$ cat src/rtl/half_pwm_cap_pkg.sv
// Shared types and constants for the half-bridge PWM capture monitor.
package half_pwm_cap_pkg;

    localparam int unsigned CAP_RAM_WIDTH = 32;
    localparam int unsigned STATE_W       = 3;

    localparam logic [CAP_RAM_WIDTH-1:0] CAP_SAT_MAX = {CAP_RAM_WIDTH{1'b1}};

    localparam logic [STATE_W-1:0] ST_IDLE   = 3'd0;
    localparam logic [STATE_W-1:0] ST_GAP_A  = 3'd1;
    localparam logic [STATE_W-1:0] ST_HIGH_A = 3'd2;
    localparam logic [STATE_W-1:0] ST_GAP_B  = 3'd3;
    localparam logic [STATE_W-1:0] ST_HIGH_B = 3'd4;

    typedef enum logic [1:0] {
        CNT_HOLD  = 2'd0,
        CNT_CLEAR = 2'd1,
        CNT_LOAD1 = 2'd2,
        CNT_INC   = 2'd3
    } cnt_op_e;

    // All-ones value for a counter of the given width (width up to CAP_RAM_WIDTH).
    function automatic logic [CAP_RAM_WIDTH-1:0] sat_max(input int unsigned width);
        return CAP_SAT_MAX >> (CAP_RAM_WIDTH - width);
    endfunction

endpackage

$ cat src/rtl/pwm_sat_counter.sv
// Working interval counter: clear, load-1 or saturating increment.
// sat_hit is high in the cycle an increment lands on all-ones.
module pwm_sat_counter
    import half_pwm_cap_pkg::*;
#(
    parameter int unsigned W = CAP_RAM_WIDTH
) (
    input  logic         clk,
    input  logic         rst,
    input  cnt_op_e      op,
    output logic [W-1:0] cnt,
    output logic         sat_hit
);

    localparam logic [W-1:0] ONES = W'(sat_max(W));
    localparam logic [W-1:0] ZERO = {W{1'b0}};
    localparam logic [W-1:0] ONE  = {{(W-1){1'b0}}, 1'b1};

    logic [W-1:0] cnt_d;
    logic [W-1:0] cnt_q;

    // next count; an increment sticks once all-ones is reached
    always_comb begin
        cnt_d   = cnt_q;
        sat_hit = 1'b0;
        case (op)
            CNT_HOLD:  cnt_d = cnt_q;
            CNT_CLEAR: cnt_d = ZERO;
            CNT_LOAD1: cnt_d = ONE;
            CNT_INC: begin
                if (cnt_q != ONES) begin
                    cnt_d   = cnt_q + ONE;
                    sat_hit = ((cnt_q + ONE) == ONES);
                end else begin
                    cnt_d   = cnt_q;
                    sat_hit = 1'b0;
                end
            end
            default: cnt_d = cnt_q;
        endcase
    end

    // counter register
    always_ff @(posedge clk) begin
        if (rst) begin
            cnt_q <= ZERO;
        end else begin
            cnt_q <= cnt_d;
        end
    end

    assign cnt = cnt_q;

endmodule

$ cat src/rtl/half_pwm_capture.sv
// Half-bridge gate monitor: measures dead/high intervals of A and B per frame and flags
// overlap, ordering and saturation. Macro HALF_PWM_CAPTURE_SYNC_EN adds a 2-flop input synchroniser.
module half_pwm_capture
    import half_pwm_cap_pkg::*;
#(
    parameter int unsigned _RAM_WIDTH = CAP_RAM_WIDTH
) (
    input  logic                  io_clk,
    input  logic                  io_rst,
    input  logic                  io_en,
    input  logic                  io_defaultLevel,
    input  logic                  io_pulseIn_a,
    input  logic                  io_pulseIn_b,
    output logic [_RAM_WIDTH-1:0] die_a_cnt,
    output logic [_RAM_WIDTH-1:0] pulse_a_cnt,
    output logic [_RAM_WIDTH-1:0] die_b_cnt,
    output logic [_RAM_WIDTH-1:0] pulse_b_cnt,
    output logic                  meas_valid,
    output logic                  overlap_err,
    output logic                  seq_err,
    output logic                  sat_err
);

    localparam logic [_RAM_WIDTH-1:0] ZERO = {_RAM_WIDTH{1'b0}};

    logic a_d, b_d, a_q, b_q;

`ifdef HALF_PWM_CAPTURE_SYNC_EN
    logic [1:0] sync_a_d, sync_a_q, sync_b_d, sync_b_q;

    // synchroniser shift and normalisation of its output
    always_comb begin
        sync_a_d = {sync_a_q[0], io_pulseIn_a};
        sync_b_d = {sync_b_q[0], io_pulseIn_b};
        a_d      = sync_a_q[1] ^ io_defaultLevel;
        b_d      = sync_b_q[1] ^ io_defaultLevel;
    end

    // synchroniser flops park at the inactive level so reset never looks like an edge
    always_ff @(posedge io_clk) begin
        if (io_rst) begin
            sync_a_q <= {2{io_defaultLevel}};
            sync_b_q <= {2{io_defaultLevel}};
        end else begin
            sync_a_q <= sync_a_d;
            sync_b_q <= sync_b_d;
        end
    end
`else
    // direct normalisation: 1 means active regardless of gate polarity
    always_comb begin
        a_d = io_pulseIn_a ^ io_defaultLevel;
        b_d = io_pulseIn_b ^ io_defaultLevel;
    end
`endif

    logic [STATE_W-1:0]    state_d, state_q;
    cnt_op_e               cnt_op;
    logic [_RAM_WIDTH-1:0] cnt;
    logic                  sat_hit;
    logic [_RAM_WIDTH-1:0] die_a_w_d, die_a_w_q, pulse_a_w_d, pulse_a_w_q, die_b_w_d, die_b_w_q;
    logic [_RAM_WIDTH-1:0] die_a_res_d, die_a_res_q, pulse_a_res_d, pulse_a_res_q;
    logic [_RAM_WIDTH-1:0] die_b_res_d, die_b_res_q, pulse_b_res_d, pulse_b_res_q;
    logic                  meas_valid_d, meas_valid_q, overlap_err_d, overlap_err_q;
    logic                  seq_err_d, seq_err_q, sat_err_d, sat_err_q;

    pwm_sat_counter #(
        .W(_RAM_WIDTH)
    ) u_work_cnt (
        .clk    (io_clk),
        .rst    (io_rst),
        .op     (cnt_op),
        .cnt    (cnt),
        .sat_hit(sat_hit)
    );

    // phase sequencing; the shared counter always holds the current phase length
    always_comb begin
        state_d       = state_q;
        cnt_op        = CNT_HOLD;
        die_a_w_d     = die_a_w_q;
        pulse_a_w_d   = pulse_a_w_q;
        die_b_w_d     = die_b_w_q;
        die_a_res_d   = die_a_res_q;
        pulse_a_res_d = pulse_a_res_q;
        die_b_res_d   = die_b_res_q;
        pulse_b_res_d = pulse_b_res_q;
        meas_valid_d  = 1'b0;
        overlap_err_d = 1'b0;
        seq_err_d     = 1'b0;
        if (!io_en) begin
            state_d = ST_IDLE;
            cnt_op  = CNT_CLEAR;
        end else if (state_q == ST_IDLE) begin
            state_d = ST_GAP_A;
            cnt_op  = CNT_CLEAR;
        end else if (a_q && b_q) begin
            overlap_err_d = 1'b1;
            state_d       = ST_GAP_A;
            cnt_op        = CNT_CLEAR;
            die_a_w_d     = ZERO;
            pulse_a_w_d   = ZERO;
            die_b_w_d     = ZERO;
        end else begin
            case (state_q)
                ST_GAP_A: begin
                    if (a_q) begin
                        die_a_w_d = cnt;
                        state_d   = ST_HIGH_A;
                        cnt_op    = CNT_LOAD1;
                    end else if (b_q) begin
                        seq_err_d = 1'b1;
                        cnt_op    = CNT_CLEAR;
                    end else begin
                        cnt_op = CNT_INC;
                    end
                end
                ST_HIGH_A: begin
                    if (a_q) begin
                        cnt_op = CNT_INC;
                    end else if (b_q) begin
                        pulse_a_w_d = cnt;
                        die_b_w_d   = ZERO;
                        state_d     = ST_HIGH_B;
                        cnt_op      = CNT_LOAD1;
                    end else begin
                        pulse_a_w_d = cnt;
                        state_d     = ST_GAP_B;
                        cnt_op      = CNT_LOAD1;
                    end
                end
                ST_GAP_B: begin
                    if (a_q) begin
                        seq_err_d = 1'b1;
                        die_a_w_d = ZERO;
                        state_d   = ST_HIGH_A;
                        cnt_op    = CNT_LOAD1;
                    end else if (b_q) begin
                        die_b_w_d = cnt;
                        state_d   = ST_HIGH_B;
                        cnt_op    = CNT_LOAD1;
                    end else begin
                        cnt_op = CNT_INC;
                    end
                end
                ST_HIGH_B: begin
                    if (b_q) begin
                        cnt_op = CNT_INC;
                    end else begin
                        die_a_res_d   = die_a_w_q;
                        pulse_a_res_d = pulse_a_w_q;
                        die_b_res_d   = die_b_w_q;
                        pulse_b_res_d = cnt;
                        meas_valid_d  = 1'b1;
                        cnt_op        = CNT_LOAD1;
                        if (a_q) begin
                            die_a_w_d = ZERO;
                            state_d   = ST_HIGH_A;
                        end else begin
                            state_d = ST_GAP_A;
                        end
                    end
                end
                default: begin
                    state_d = ST_IDLE;
                    cnt_op  = CNT_CLEAR;
                end
            endcase
        end
    end

    // saturation strobe follows the counter's first arrival at all-ones
    always_comb begin
        sat_err_d = sat_hit;
    end

    // state, samples, working and result registers
    always_ff @(posedge io_clk) begin
        if (io_rst) begin
            state_q       <= ST_IDLE;
            a_q           <= 1'b0;
            b_q           <= 1'b0;
            die_a_w_q     <= ZERO;
            pulse_a_w_q   <= ZERO;
            die_b_w_q     <= ZERO;
            die_a_res_q   <= ZERO;
            pulse_a_res_q <= ZERO;
            die_b_res_q   <= ZERO;
            pulse_b_res_q <= ZERO;
            meas_valid_q  <= 1'b0;
            overlap_err_q <= 1'b0;
            seq_err_q     <= 1'b0;
            sat_err_q     <= 1'b0;
        end else begin
            state_q       <= state_d;
            a_q           <= a_d;
            b_q           <= b_d;
            die_a_w_q     <= die_a_w_d;
            pulse_a_w_q   <= pulse_a_w_d;
            die_b_w_q     <= die_b_w_d;
            die_a_res_q   <= die_a_res_d;
            pulse_a_res_q <= pulse_a_res_d;
            die_b_res_q   <= die_b_res_d;
            pulse_b_res_q <= pulse_b_res_d;
            meas_valid_q  <= meas_valid_d;
            overlap_err_q <= overlap_err_d;
            seq_err_q     <= seq_err_d;
            sat_err_q     <= sat_err_d;
        end
    end

    assign die_a_cnt   = die_a_res_q;
    assign pulse_a_cnt = pulse_a_res_q;
    assign die_b_cnt   = die_b_res_q;
    assign pulse_b_cnt = pulse_b_res_q;
    assign meas_valid  = meas_valid_q;
    assign overlap_err = overlap_err_q;
    assign seq_err     = seq_err_q;
    assign sat_err     = sat_err_q;

endmodule

$ cat config.mk
export PLATFORM = ihp-sg13g2
export DESIGN_NAME = half_pwm_capture
export DESIGN_NICKNAME = d
export VERILOG_FILES = /design/src/rtl/half_pwm_cap_pkg.sv /design/src/rtl/pwm_sat_counter.sv /design/src/rtl/half_pwm_capture.sv
export SDC_FILE = /design/constraint.sdc
export NUM_CORES = 1
export LEC_CHECK = 0
export BUFFER_PORTS_ARGS = -buffer_cell sg13g2_buf_2
export CAP_MARGIN = 20
export CORE_MARGIN = 25
export CORE_UTILIZATION = 55
export CTS_CLUSTER_SIZE = 7
export DETAILED_ROUTE_END_ITERATION = 16
export GPL_ROUTABILITY_DRIVEN = 0
export HOLD_SLACK_MARGIN = 0.12
export PLACE_DENSITY = 0.8
export SYNTH_ARGS = -nofsm -noshare
export SYNTH_HDL_FRONTEND = slang
export SYNTH_SLANG_ARGS = --single-unit
$ cat constraint.sdc
create_clock -name io_clk -period 1.85 [get_ports io_clk]
set_input_delay 0.37 -clock io_clk [delete_from_list [all_inputs] [get_ports io_clk]]
set_output_delay 0.37 -clock io_clk [all_outputs]
set_load 0.01 [all_outputs]
-- After elaboration in Yosys (flattened, before gate mapping)
Index checks and enable logic that the tools add are counted.
- output and inout bits: 132
- word-level logic and storage cells: 112
- register bits: 265
- mux-type cells: 42
- bitwise logic cells: 10
- equal/unequal tests: 25
- reduce and logical (&&, ||, !) cells: 18
- add/subtract/negate cells: 1
- operator list (cell ; count):
    $mux W32 ; 13
    $pmux W32 S3 ; 2
    $pmux W32 S2 ; 1
    $add A32 B1 Y32 const B ; 1
    $eq A32 B32 Y1 const B ; 1
    $ne A32 B32 Y1 const B ; 1
    $ne A3 B3 Y1 const B ; 7
    $mux W3 ; 6
    $mux W2 ; 6
    $ne A4 B4 Y1 const B ; 3
    $pmux W3 S4 ; 1
    $reduce_and A4 Y1 ; 3
    $mux W1 ; 11
    $reduce_and A5 Y1 ; 2
    $not A1 Y1 ; 8
    $pmux W2 S4 ; 1
    $reduce_and A7 Y1 ; 1
    $eq A3 B2 Y1 const B ; 2
    $ne A2 B2 Y1 const B ; 3
    $reduce_or A3 Y1 ; 2
    $ne A5 B5 Y1 const B ; 1
    $reduce_or A5 Y1 ; 1
    $eq A2 B2 Y1 const B ; 2
    $ne A2 B1 Y1 const B ; 2
    14 further kinds ; 15

-- Depth between registers and ports, before layout
Gate-level depths: netlist of the first run.
- depth in word-level cells: 9
- depth in mapped cells: 10

-- Hierarchy
A second synthesis of the first run with hierarchy kept.
- cell total of the unflattened synthesis: 1293
- area, all modules: 22498.4 µm²
- modules (own cells, without submodules) (module ; times used ; cells each ; area an instance (µm²) ; sequential area each (µm²)):
    half_pwm_capture ; 1 ; 1058 ; 18913.2 ; 11414.4
    pwm_sat_counter ; 1 ; 235 ; 3585.3 ; 1567.6

-- Worst setup path before layout of the first run
OpenSTA, ideal clock, no wires.
- path kind: register -> register
- from: register u_work_cnt.cnt_q[28] (netlist: u_work_cnt.cnt[28])
- to: register u_work_cnt.cnt_q[6] (netlist: u_work_cnt.cnt[6])
- path slack: 559 ps
- cell stages (with the launch flop): 9
- buffers on the path: 3
- library setup time: 122 ps
- arrival time: 1169 ps
- data required time: 1728 ps
- clock period less this slack: 1291 ps
- cells stage by stage: dfrbpq_1 -> buf_16 -> nand4_1 -> nor4_2 -> nand4_1 -> buf_4 -> buf_16 -> nand2_2 -> mux2_1
- word-level cells in the longest chain between the ends: 3
- RTL lines (item ; line ; text):
    start, declared ; pwm_sat_counter.sv:20 ; logic [W-1:0] cnt_q;
    start signal, assigned ; pwm_sat_counter.sv:48 ; cnt_q <= cnt_d;
    $ne A32 B32 Y1 ; pwm_sat_counter.sv:31 ; if (cnt_q != ONES) begin
    $ne A2 B1 Y1 (no source line) ; - ;
    $reduce_and A2 Y1 (no source line) ; - ;
Every way passes these cells.
A chain may end at the register's enable or synchronous reset.

-- Worst setup path after layout of the first run
- from: register u_work_cnt.cnt_q[4] (netlist: u_work_cnt.cnt[4])
- to: register u_work_cnt.cnt_q[0] (netlist: u_work_cnt.cnt[0])
The elaborated chain is that of the path after synthesis.

==> impl_results.md, run 1 <==
- Top Ports: about 140
- Post-synth top area share: 56.9%
- Required time worst endpoint: 2.01 ns
- Clk_skew: roughly 0.0075 ns
- Max-slew violation count: 0
- # hold bufs at CTS: 0
- 1st-pass router iterations: 4
- Gr ovfl total: 0
- VDD IR max: 14700 uV
- Crit path DAT: 1.81 ns
- Reg area: about 13000 sq um
- Pleak: 963 nW
- Hold WC Path Type: in2reg
- Max-slew headroom: 82.9%
- Residual DRC: 0
- Final Instance Count excl. Fillers: 1821
- Reg clk slew, reported paths: around 0.02 ns
- Initial antenna violation count: 0
- Max-fanout violation count: 0
- Post-CTS sizing: 0
- CTS Buf Count: 47
- Core area: 40700 sq um
- Die Y: 254 microns
- Peak Freq: 606 MHz
- DIE AREA: 64400 sq um
- Synth Register Bits: 265
- Synth area leader: dfrbpq_1
- WL/cell: 26.4 microns
- Multi-input gate area: 7880 sq um
- Post-synthesis average cell area: 17.2 sq um
- Post-CTS setup buffer count: 0
- Largest net degree at the start of global routing: 9
- Post-Place Worst Slack: 0.249 ns
- Total GRT Usage: 9.68%
- Clock tree from TritonCTS: built
- Tmin final: 1.65 ns
- Commonest cells in the netlist: 364 x nand2_1, 265 x dfrbpq_1, 246 x a21oi_1, 76 x nand4_1, 60 x buf_1
- Routed WL: 48100 microns
- Yosys cell types: 36
- Antenna diodes: 0
- Setup CP Type: reg2reg
- Dpl cells: roughly 1.8k
- Area growth, synth to finish: 21.5%
- Via count: about 11k
- Synth Cell Area: 22800 sq um
- Xor/xnor share of the synthesized area: less than 1%
- Clk Latency, worst-skew pair: 0.30 ns
- Clock Path Buffers: 3
- Top-count cell post-synth: nand2_1
- Ranking of synthesized cells by area: dfrbpq_1 57%, nand2_1 12%, a21oi_1 9.8%
- Root Buffer: buf_8
- Post-synthesis mux area share: less than 1%
- First-pass GRT wire length: between 70000 and 80000 microns
- TritonCTS Sinks: 265
- Setup TNS: 0 ns
- H-tree depth: 3
- Worst setup SP type: register
- Die Width: between 200 and 300 microns
- Synth warn: 1
- Buffers on Ports: 137
- Synth Instances: around 1.3k
- Count of final setup violators: 0
- Area post-placement: 25700 sq um
- # nets final: 1826
- HPWL after DPL: 37600 microns
- RSZ-0062 raised after global routing: false
- Max-cap violation count: 0
- Initial DRC Count: 611
- Final worst setup slack: 0.200 ns
- Tapcells inserted: 0
- Post-DRT Antenna Nets: 0
- Fin area: between 20000 and 30000 sq um
- Post-synthesis simple-gate area fraction: between 20 and 25%
- Vias in the first global route: about 10k
- Final worst-path cycle share: ~89%
- Final core utilization: 68.1%
- Hold Fails Final Rpt: 0
- Largest family of logic cells by synthesized area: simple AND/OR/NAND/NOR gates
- Drt via density: about 6
- Worst setup EP type: register
- Compound-Gate Fraction of Synth Area: 10.8%
- Worst-margin pin slew: 0.429 ns
- Initial Util: 56.1%
- Layout cell share with drive strength beyond 1: 12.2%
- Layout fillers: 1928
- PwrDens: 477 nW/um^2
- Most used DFF post-synth: dfrbpq_1
- Run status: finished clean
- CP max FO: 7
- Register area share after synthesis: 56.9%
- Std-Cell Rows: 53
## critical path, cell delays in order (launching register included)
cell and delay, ns:
dfrbpq_1 0.26, nand4_1 0.38, or4_1 0.31, nor3_2 0.29
nand3_1 0.19, o21ai_1 0.08
## power by group
| group | switching [mW] | internal (mW) |
|---|---|---|
| Combinational | 0.186 | 0.0436 |
| Clock | 1.72 | 3.49 |
| Sequential | 0.00606 | 7.77 |
## area by class of cell
type | instances | share of cell area, %
Clock buffer | 49 | 7.31
Clock inverter | 1 | 0.0196
Inverter | 22 | 0.432
Multi-Input combinational cell | 885 | 28.4
Sequential cell | 265 | 46.8
Tie cell | 265 | 6.94
Timing Repair Buffer | 334 | 10.0
## placed cells by master (no fill, tap or decap), drive strengths merged
cell,n
buf,383
or2,4
a21o,1
inv,23
nor2b,6
dfrbpq,265
tiehi,265
xor2,3
or4,2
and2,4
nor3,20
or3,6
a21oi,246
nand2,369
and3,19
nand2b,5
nor2,20
nand3,49
and4,4
mux2,7
nor4,12
nand4,76
o21ai,16
a221oi,2
xnor2,8
nand3b,1
a22oi,5
## metrics by stage
step,hold WS (ns),power (mW)
4_1_cts,0.236,13.2
3_5_place_dp,0.287,8.05
3_3_place_gp,0.279,8.05
5_1_grt,0.226,13.5
6_report,0.261,13.2
2_1_floorplan,0.273,8.00
## path summary, 6_finish.rpt
kind                                        start                end  slack, ns  cells after the start
worst min register to register      die_b_w_q[21]      die_b_cnt[21]       0.29                      2
worst max-delay path            u_work_cnt.cnt[4]  u_work_cnt.cnt[0]       0.20                      5
worst min-delay path                       io_rst       die_a_w_q[4]       0.26                      2
worst max register to register  u_work_cnt.cnt[4]  u_work_cnt.cnt[0]       0.20                      5
## state kept, by name (all words and copies together) (netlist names), 3 cells and up
name            cells
die_a_cnt          32
die_a_w_q          32
die_b_cnt          32
die_b_w_q          32
pulse_a_cnt        32
pulse_a_w_q        32
pulse_b_cnt        32
u_work_cnt.cnt     32
state_q             3
## logic make-up (layout without fill, tap and decap cells)
| kind of cell | Yosys count | in the layout |
|---|---|---|
| muxes | 7 | 7 |
| AOI/OAI and AO/OA | 270 | 270 |
| other | 1 | 265 |
| and+or+nand+nor | 597 | 597 |
| xor gates and xnor gates | 11 | 11 |
| buffers and inverters | 174 | 406 |
| DFF | 265 | 265 |
## metal layers
metal   wire length, microns  track usage (%)  share of wire [%]
Metal4                  2390            0.408                5.0
Metal5                    63                0               0.13
Metal2                 25100             24.7                 52
Metal3                 20500             14.7                 43
No activity file was read; power rests on OpenSTA's default activity.
==> run 2, diff against run 1 <==
==> constraint.sdc (replaced) <==
create_clock -name io_clk -period 2 [get_ports io_clk]
set_input_delay 0.4 -clock io_clk [delete_from_list [all_inputs] [get_ports io_clk]]
set_output_delay 0.4 -clock io_clk [all_outputs]
set_load 0.01 [all_outputs]
==> run 2 against run 1 <==
Via count shrank 1.4%. Core utilization fell by 0.62 points. Cell area down 0.91%. Register-to-register slack better by 0.11 ns. Flip-flop and latch count is the same. Worst hold slack better by 0.026 ns. Clock-buffer cell count stayed put. Maximum frequency decreased by 2.7%. Cell count fell by 1.2%. Global-route usage about the same. Largest power group unchanged.
==> impl_results.md, run 2 (synthesized netlist as in run 1, its figures left out) <==
- 1st-pass router iterations: 5 (+1)
- Clk Latency, worst-skew pair: 0.30 ns (about the same)
- Worst-margin pin slew: 0.607 ns (+0.178 ns)
- Initial DRC Count: 578 (-5.4%)
- Slowest Stage Delay on Critical Path: 0.54 ns (+0.16 ns)
- Via count: 10.5k (-1.4%)
- Die Width: 254 microns (unchanged)
- Worst path top cell family by delay: simple AND/OR/NAND/NOR gates
- Gr ovfl total: 0 (unchanged)
- Switching share of power: 14.4% (-0.068 points)
- Net Sw Power: 1.76 mW (-8.0%)
- Run status: finished clean
- Tmin final: 1.70 ns (+0.0450 ns)
- Peak Freq: 590 MHz (-2.7%)
- Critical Path Most Common Cell: buf_1
- Crit path buf inv count: 2 (+2)
- Total GRT Usage: 9.71% (+0.037 points)
- RSZ-0062 raised after global routing: false
- Core area: 40700 sq um (unchanged)
- Setup CP Type: reg2reg
- Crit path DAT: 1.87 ns (+0.06 ns)
- P_int: 10.4 mW (-7.5%)
- H-tree depth: 3 (unchanged)
- Commonest cells after routing, fill and taps aside: 364 x nand2_1, 265 x dfrbpq_1, 265 x tiehi, 246 x a21oi_1, 168 x buf_1
- Max-slew violation count: 0 (unchanged)
- Layout cell share with drive strength beyond 1: 11.8% (-0.41 points)
- Hold Fails Final Rpt: 0 (unchanged)
- Antenna diodes: 0 (unchanged)
- Max-fanout violation count: 0 (unchanged)
- Routed WL: 48200 microns (+0.33%)
- Top Ports: 138 (unchanged)
- WL/cell: 26.8 microns (+1.6%)
- Required time worst endpoint: 2.17 ns (+0.16 ns)
- # nets final: 1804 (-1.2%)
- Worst hold slack: 0.287 ns (+0.0256 ns)
- Seq pwr share: 58.9% (about the same)
- CTS Buf Count: 47 (unchanged)
- Post-CTS sizing: 0 (unchanged)
- Die Y: 254 microns (unchanged)
- CP max FO: 8 (+1)
- VDD IR max: 12000 uV (-18%)
- Final Power: 12.2 mW (-7.6%)
- Max-slew headroom: 75.8% (-7.1 points)
- Max-cap violation count: 0 (unchanged)
- Largest net degree at the start of global routing: 9 (unchanged)
- PwrDens: 444 nW/um^2 (-6.7%)
- Initial Util: 56.1% (unchanged)
- Worst setup SP type: register
- Logic pwr share: 1.7% (about the same)
- Residual DRC: 0 (unchanged)
- Count of final setup violators: 0 (unchanged)
- Clock power share: 39.4% (about the same)
- TritonCTS Sinks: 265 (unchanged)
- Clock tree from TritonCTS: built
- Critical path, cell by cell: buf_1 -> nor2b_1 -> o21ai_1 -> nand4_1 -> buf_1 -> nand2_1 -> a21oi_1
- Slowest CP cell: nand4_1
- Clock Path Buffers: 3 (unchanged)
- Area growth, synth to finish: 20.4%
- Post-DRT Antenna Nets: 0 (unchanged)
- Worst setup EP type: register
- Root Buffer: buf_8
- First-pass GRT wire length: 73700 microns (+0.57%)
- Reg clk slew, reported paths: 0.02 ns (about the same)
- Final worst-path cycle share: 84.8% (-4.4 points)
- Buffers on Ports: 137 (unchanged)
- Clk_skew: 0.00940 ns (+0.00192 ns)
- Std-Cell Rows: 53 (unchanged)
- Setup TNS: 0 ns (unchanged)
- # hold bufs at CTS: 0 (unchanged)
- Vias in the first global route: 10.4k (-0.77%)
- HPWL after DPL: 37100 microns (-1.1%)
- Commonest non-fill, non-tap cell in the layout: nand2_1
- Initial antenna violation count: 0 (unchanged)
- Hold WC Path Type: reg2reg
- Tapcells inserted: 0 (unchanged)
- Post-Place Worst Slack: 0.331 ns (+0.0820 ns)
- Pleak: 972 nW (+0.91%)
- Post-CTS setup buffer count: 0 (unchanged)
- Drt via density: 5.82 (-0.23%)
- DIE AREA: 64400 sq um (unchanged)
- Final worst setup slack: 0.305 ns (+0.105 ns)
run 2: worst paths after layout:
| check | startpoint | end | slack (ns) | cells after the start |
|---|---|---|---|---|
| worst max register to register | b_q | die_a_w_q[10] | 0.30 | 7 |
| worst min-delay path | die_a_w_q[14] | die_a_cnt[14] | 0.29 | 2 |
| worst min register to register | die_a_w_q[14] | die_a_cnt[14] | 0.29 | 2 |
| worst max-delay path | b_q | die_a_w_q[10] | 0.30 | 7 |
run 2: power by group through the flow:
stage	clock network (mW)	logic, mW	registers, mW
after CTS	4.82	0.196	7.19
final	4.81	0.210	7.19
after floorplan	0	0.158	7.25
after global routing	5.01	0.236	7.19
after global placement	0	0.191	7.25
after detailed placement	0	0.194	7.25
run 2: area by class of cell:
type                            count  area [sq um]
Fill cell                        1925         13200
Sequential cell                   265         13000
Multi-Input combinational cell    885          7880
Timing Repair Buffer              312          2530
Clock buffer                       49          2030
Tie cell                          265          1920
Inverter                           22           120
Clock inverter                      1          5.44
run 2: routing by layer:
layer	wire length (microns)	vias to the layer above	track usage, %	share of wire (%)
Metal5	12	-	0	0.025
Metal1	-	5391	-	-
Metal2	25200	4772	24.7	52
Metal3	20800	304	14.7	43
Metal4	2190	5	0.515	4.5
run 2: stage by stage:
stage / utilization (%) / cells / instance area, sq um
after floorplan: - / 1589 / 24700
after global placement: 62.5 / 1749 / 25400
after detailed placement: 62.5 / 1749 / 25400
after CTS: 67.5 / 1799 / 27500
after global routing: 67.5 / 1799 / 27500
final: 67.5 / 1799 / 27500
run 2: tightest hold or removal path, cell delays in order (launching register included):
cell and delay, ns:
dfrbpq_1 0.17, nand2_1 0.03, a21oi_1 0.05
==> run 3, diff against run 2 <==
==> constraint.sdc (replaced) <==
create_clock -name io_clk -period 1.6 [get_ports io_clk]
set_input_delay 0.32 -clock io_clk [delete_from_list [all_inputs] [get_ports io_clk]]
set_output_delay 0.32 -clock io_clk [all_outputs]
set_load 0.01 [all_outputs]
==> run 3 against run 2 <==
Sequential share of layout area is 0.67 points lower. Global-route usage is 0.15 points higher. Power is 25% higher. Critical endpoint is now die_a_w_q[28].
==> impl_results.md, run 3 (synthesized netlist as in run 1, its figures left out) <==
- Run status: finished clean
- Peak Freq: 676 MHz (+15%)
- Max-slew headroom: 87.6% (+12 points)
- Via count: 10.6k (+1.6%)
- Worst setup SP type: register
- # nets final: 1839 (+1.9%)
- Area post-placement: 25800 sq um (+1.5%)
- Reg2reg setup slack: 0.12 ns (-0.18 ns)
- Worst setup path start: b_q
- DIE AREA: 64400 sq um (unchanged)
- Die Width: 254 microns (unchanged)
- Vias in the first global route: 10.7k (+2.8%)
- Clk Latency, worst-skew pair: 0.30 ns (about the same)
- Layout cell share with drive strength beyond 1: 12.6% (+0.81 points)
- Slowest Stage Delay on Critical Path: 0.24 ns (-0.30 ns)
- Clock Path Buffers: 3 (unchanged)
- Total GRT Usage: 9.86% (+0.15 points)
- Worst setup path end: die_a_w_q[28]
- Post-DRT Antenna Nets: 0 (unchanged)
- Critical Path Most Common Cell: buf_2
- Critical path, cell by cell: buf_2 -> nor2b_1 -> o21ai_1 -> and4_1 -> buf_2 -> buf_4 -> nand4_1 -> a21oi_1
- Max-fanout violation count: 0 (unchanged)
- Worst hold slack: 0.229 ns (-0.0579 ns)
- Crit path DAT: 1.64 ns (-0.23 ns)
- Hold Fails Final Rpt: 0 (unchanged)
- Layout fillers: 1919 (-0.31%)
- Initial DRC Count: 732 (+27%)
- Gr ovfl total: 0 (unchanged)
- H-tree depth: 3 (unchanged)
- Clock tree from TritonCTS: built
- Top Ports: 138 (unchanged)
- Count of final setup violators: 0 (unchanged)
- Routed WL: 48300 microns (+0.18%)
- Dpl cells: 1784 (+2.0%)
- Fin area: 27900 sq um (+1.4%)
- Drt via density: 5.80 (-0.38%)
- Largest net degree at the start of global routing: 9 (unchanged)
- Core area: 40700 sq um (unchanged)
- Slowest CP cell: dfrbpq_1
- Final Power: 15.3 mW (+25%)
- Final worst setup slack: 0.121 ns (-0.183 ns)
- Final core utilization: 68.5% (+0.98 points)
- Tapcells inserted: 0 (unchanged)
- Worst-margin pin slew: 0.311 ns (-0.296 ns)
- VDD IR max: 10200 uV (-15%)
- RSZ-0062 raised after global routing: false
- TritonCTS Sinks: 265 (unchanged)
- Clk_skew: 0.00659 ns (-0.00282 ns)
- Final worst-path cycle share: 92.4% (+7.7 points)
- WL/cell: 26.4 microns (-1.7%)
- HPWL after DPL: 37200 microns (+0.13%)
- Initial antenna violation count: 1 (+1)
- Area growth, synth to finish: 22.1%
- CTS Buf Count: 47 (unchanged)
- Root Buffer: buf_8
- 1st-pass router iterations: 4 (-1)
- # hold bufs at CTS: 0 (unchanged)
- Die Y: 254 microns (unchanged)
- Worst setup EP type: register
- First-pass GRT wire length: 74800 microns (+1.4%)
- Pleak: 951 nW (-2.1%)
- Antenna diodes: 0 (unchanged)
- Buffers on Ports: 137 (unchanged)
- Commonest cells after routing, fill and taps aside: 364 x nand2_1, 265 x dfrbpq_1, 265 x tiehi, 246 x a21oi_1, 184 x buf_1
- Residual DRC: 0 (unchanged)
- Final Instance Count excl. Fillers: 1834 (+1.9%)
- CP max FO: 8 (unchanged)
- PwrDens: 548 nW/um^2 (+23%)
- Setup CP Type: reg2reg
- R2r startpoint: b_q
- Initial Util: 56.1% (unchanged)
- R2R depth: 8 (+1)
- Setup TNS: 0 ns (unchanged)
- Required time worst endpoint: 1.77 ns (-0.40 ns)
- Hold WC Path Type: in2reg
- Max-slew violation count: 0 (unchanged)
- Post-Place Worst Slack: 0.109 ns (-0.222 ns)
- Max-cap violation count: 0 (unchanged)
- Tmin final: 1.48 ns (-0.217 ns)
- Reg clk slew, reported paths: 0.02 ns (about the same)
- Critical R2R Capture: die_a_w_q[28]
- Commonest non-fill, non-tap cell in the layout: nand2_1
- Std-Cell Rows: 53 (unchanged)
run 3: what timing repair did:
action,4_1_cts,5_1_grt
endpoints found under the setup margin,0,4
setup buffers,0,0
gates resized for setup,0,2
run 3: layout make-up:
type | instances | area, sq um | area share, %
repair buffers | 347 | 2930 | 10.5
inverters | 22 | 120 | 0.430
clock buffers | 49 | 2030 | 7.27
tie cells | 265 | 1920 | 6.90
clock inverters | 1 | 5.44 | 0.0195
multi-input cells | 885 | 7880 | 28.3
flip-flops and latches | 265 | 13000 | 46.6
run 3: worst min-delay path by stage:
stage             startpoint            end  slack [ns]  cells after the start
3_5_place_dp    die_a_w_q[6]   die_a_cnt[6]        0.29                      2
4_1_cts               io_rst   die_a_w_q[9]        0.21                      2
6_report              io_rst   die_a_w_q[9]        0.23                      2
2_1_floorplan  die_a_w_q[28]  die_a_w_q[28]        0.27                      2
3_3_place_gp   die_a_w_q[25]  die_a_cnt[25]        0.28                      2
5_1_grt               io_rst   die_a_w_q[9]        0.21                      2
run 3: worst max-delay path: cells and delay by family, from the launching register on:
kind | cells | cell delay (ns)
AO/OA/AOI/OAI | 2 | 0.25
flip-flops | 1 | 0.24
buffers and inverters | 3 | 0.42
AND/OR/NAND/NOR | 3 | 0.43
run 3: where the power goes:
part,switching [mW],internal (mW)
clock network,1.98,4.03
registers,0.00701,8.99
logic,0.218,0.0548
total,2.20,13.1
run 3: layer usage:
layer	global-route usage [%]	vias to the layer above	routed length, microns
Metal5	0	-	16
Metal4	0.0936	2	2160
Metal3	15.0	321	20700
Metal2	25.5	4858	25400
Metal1	-	5454	-
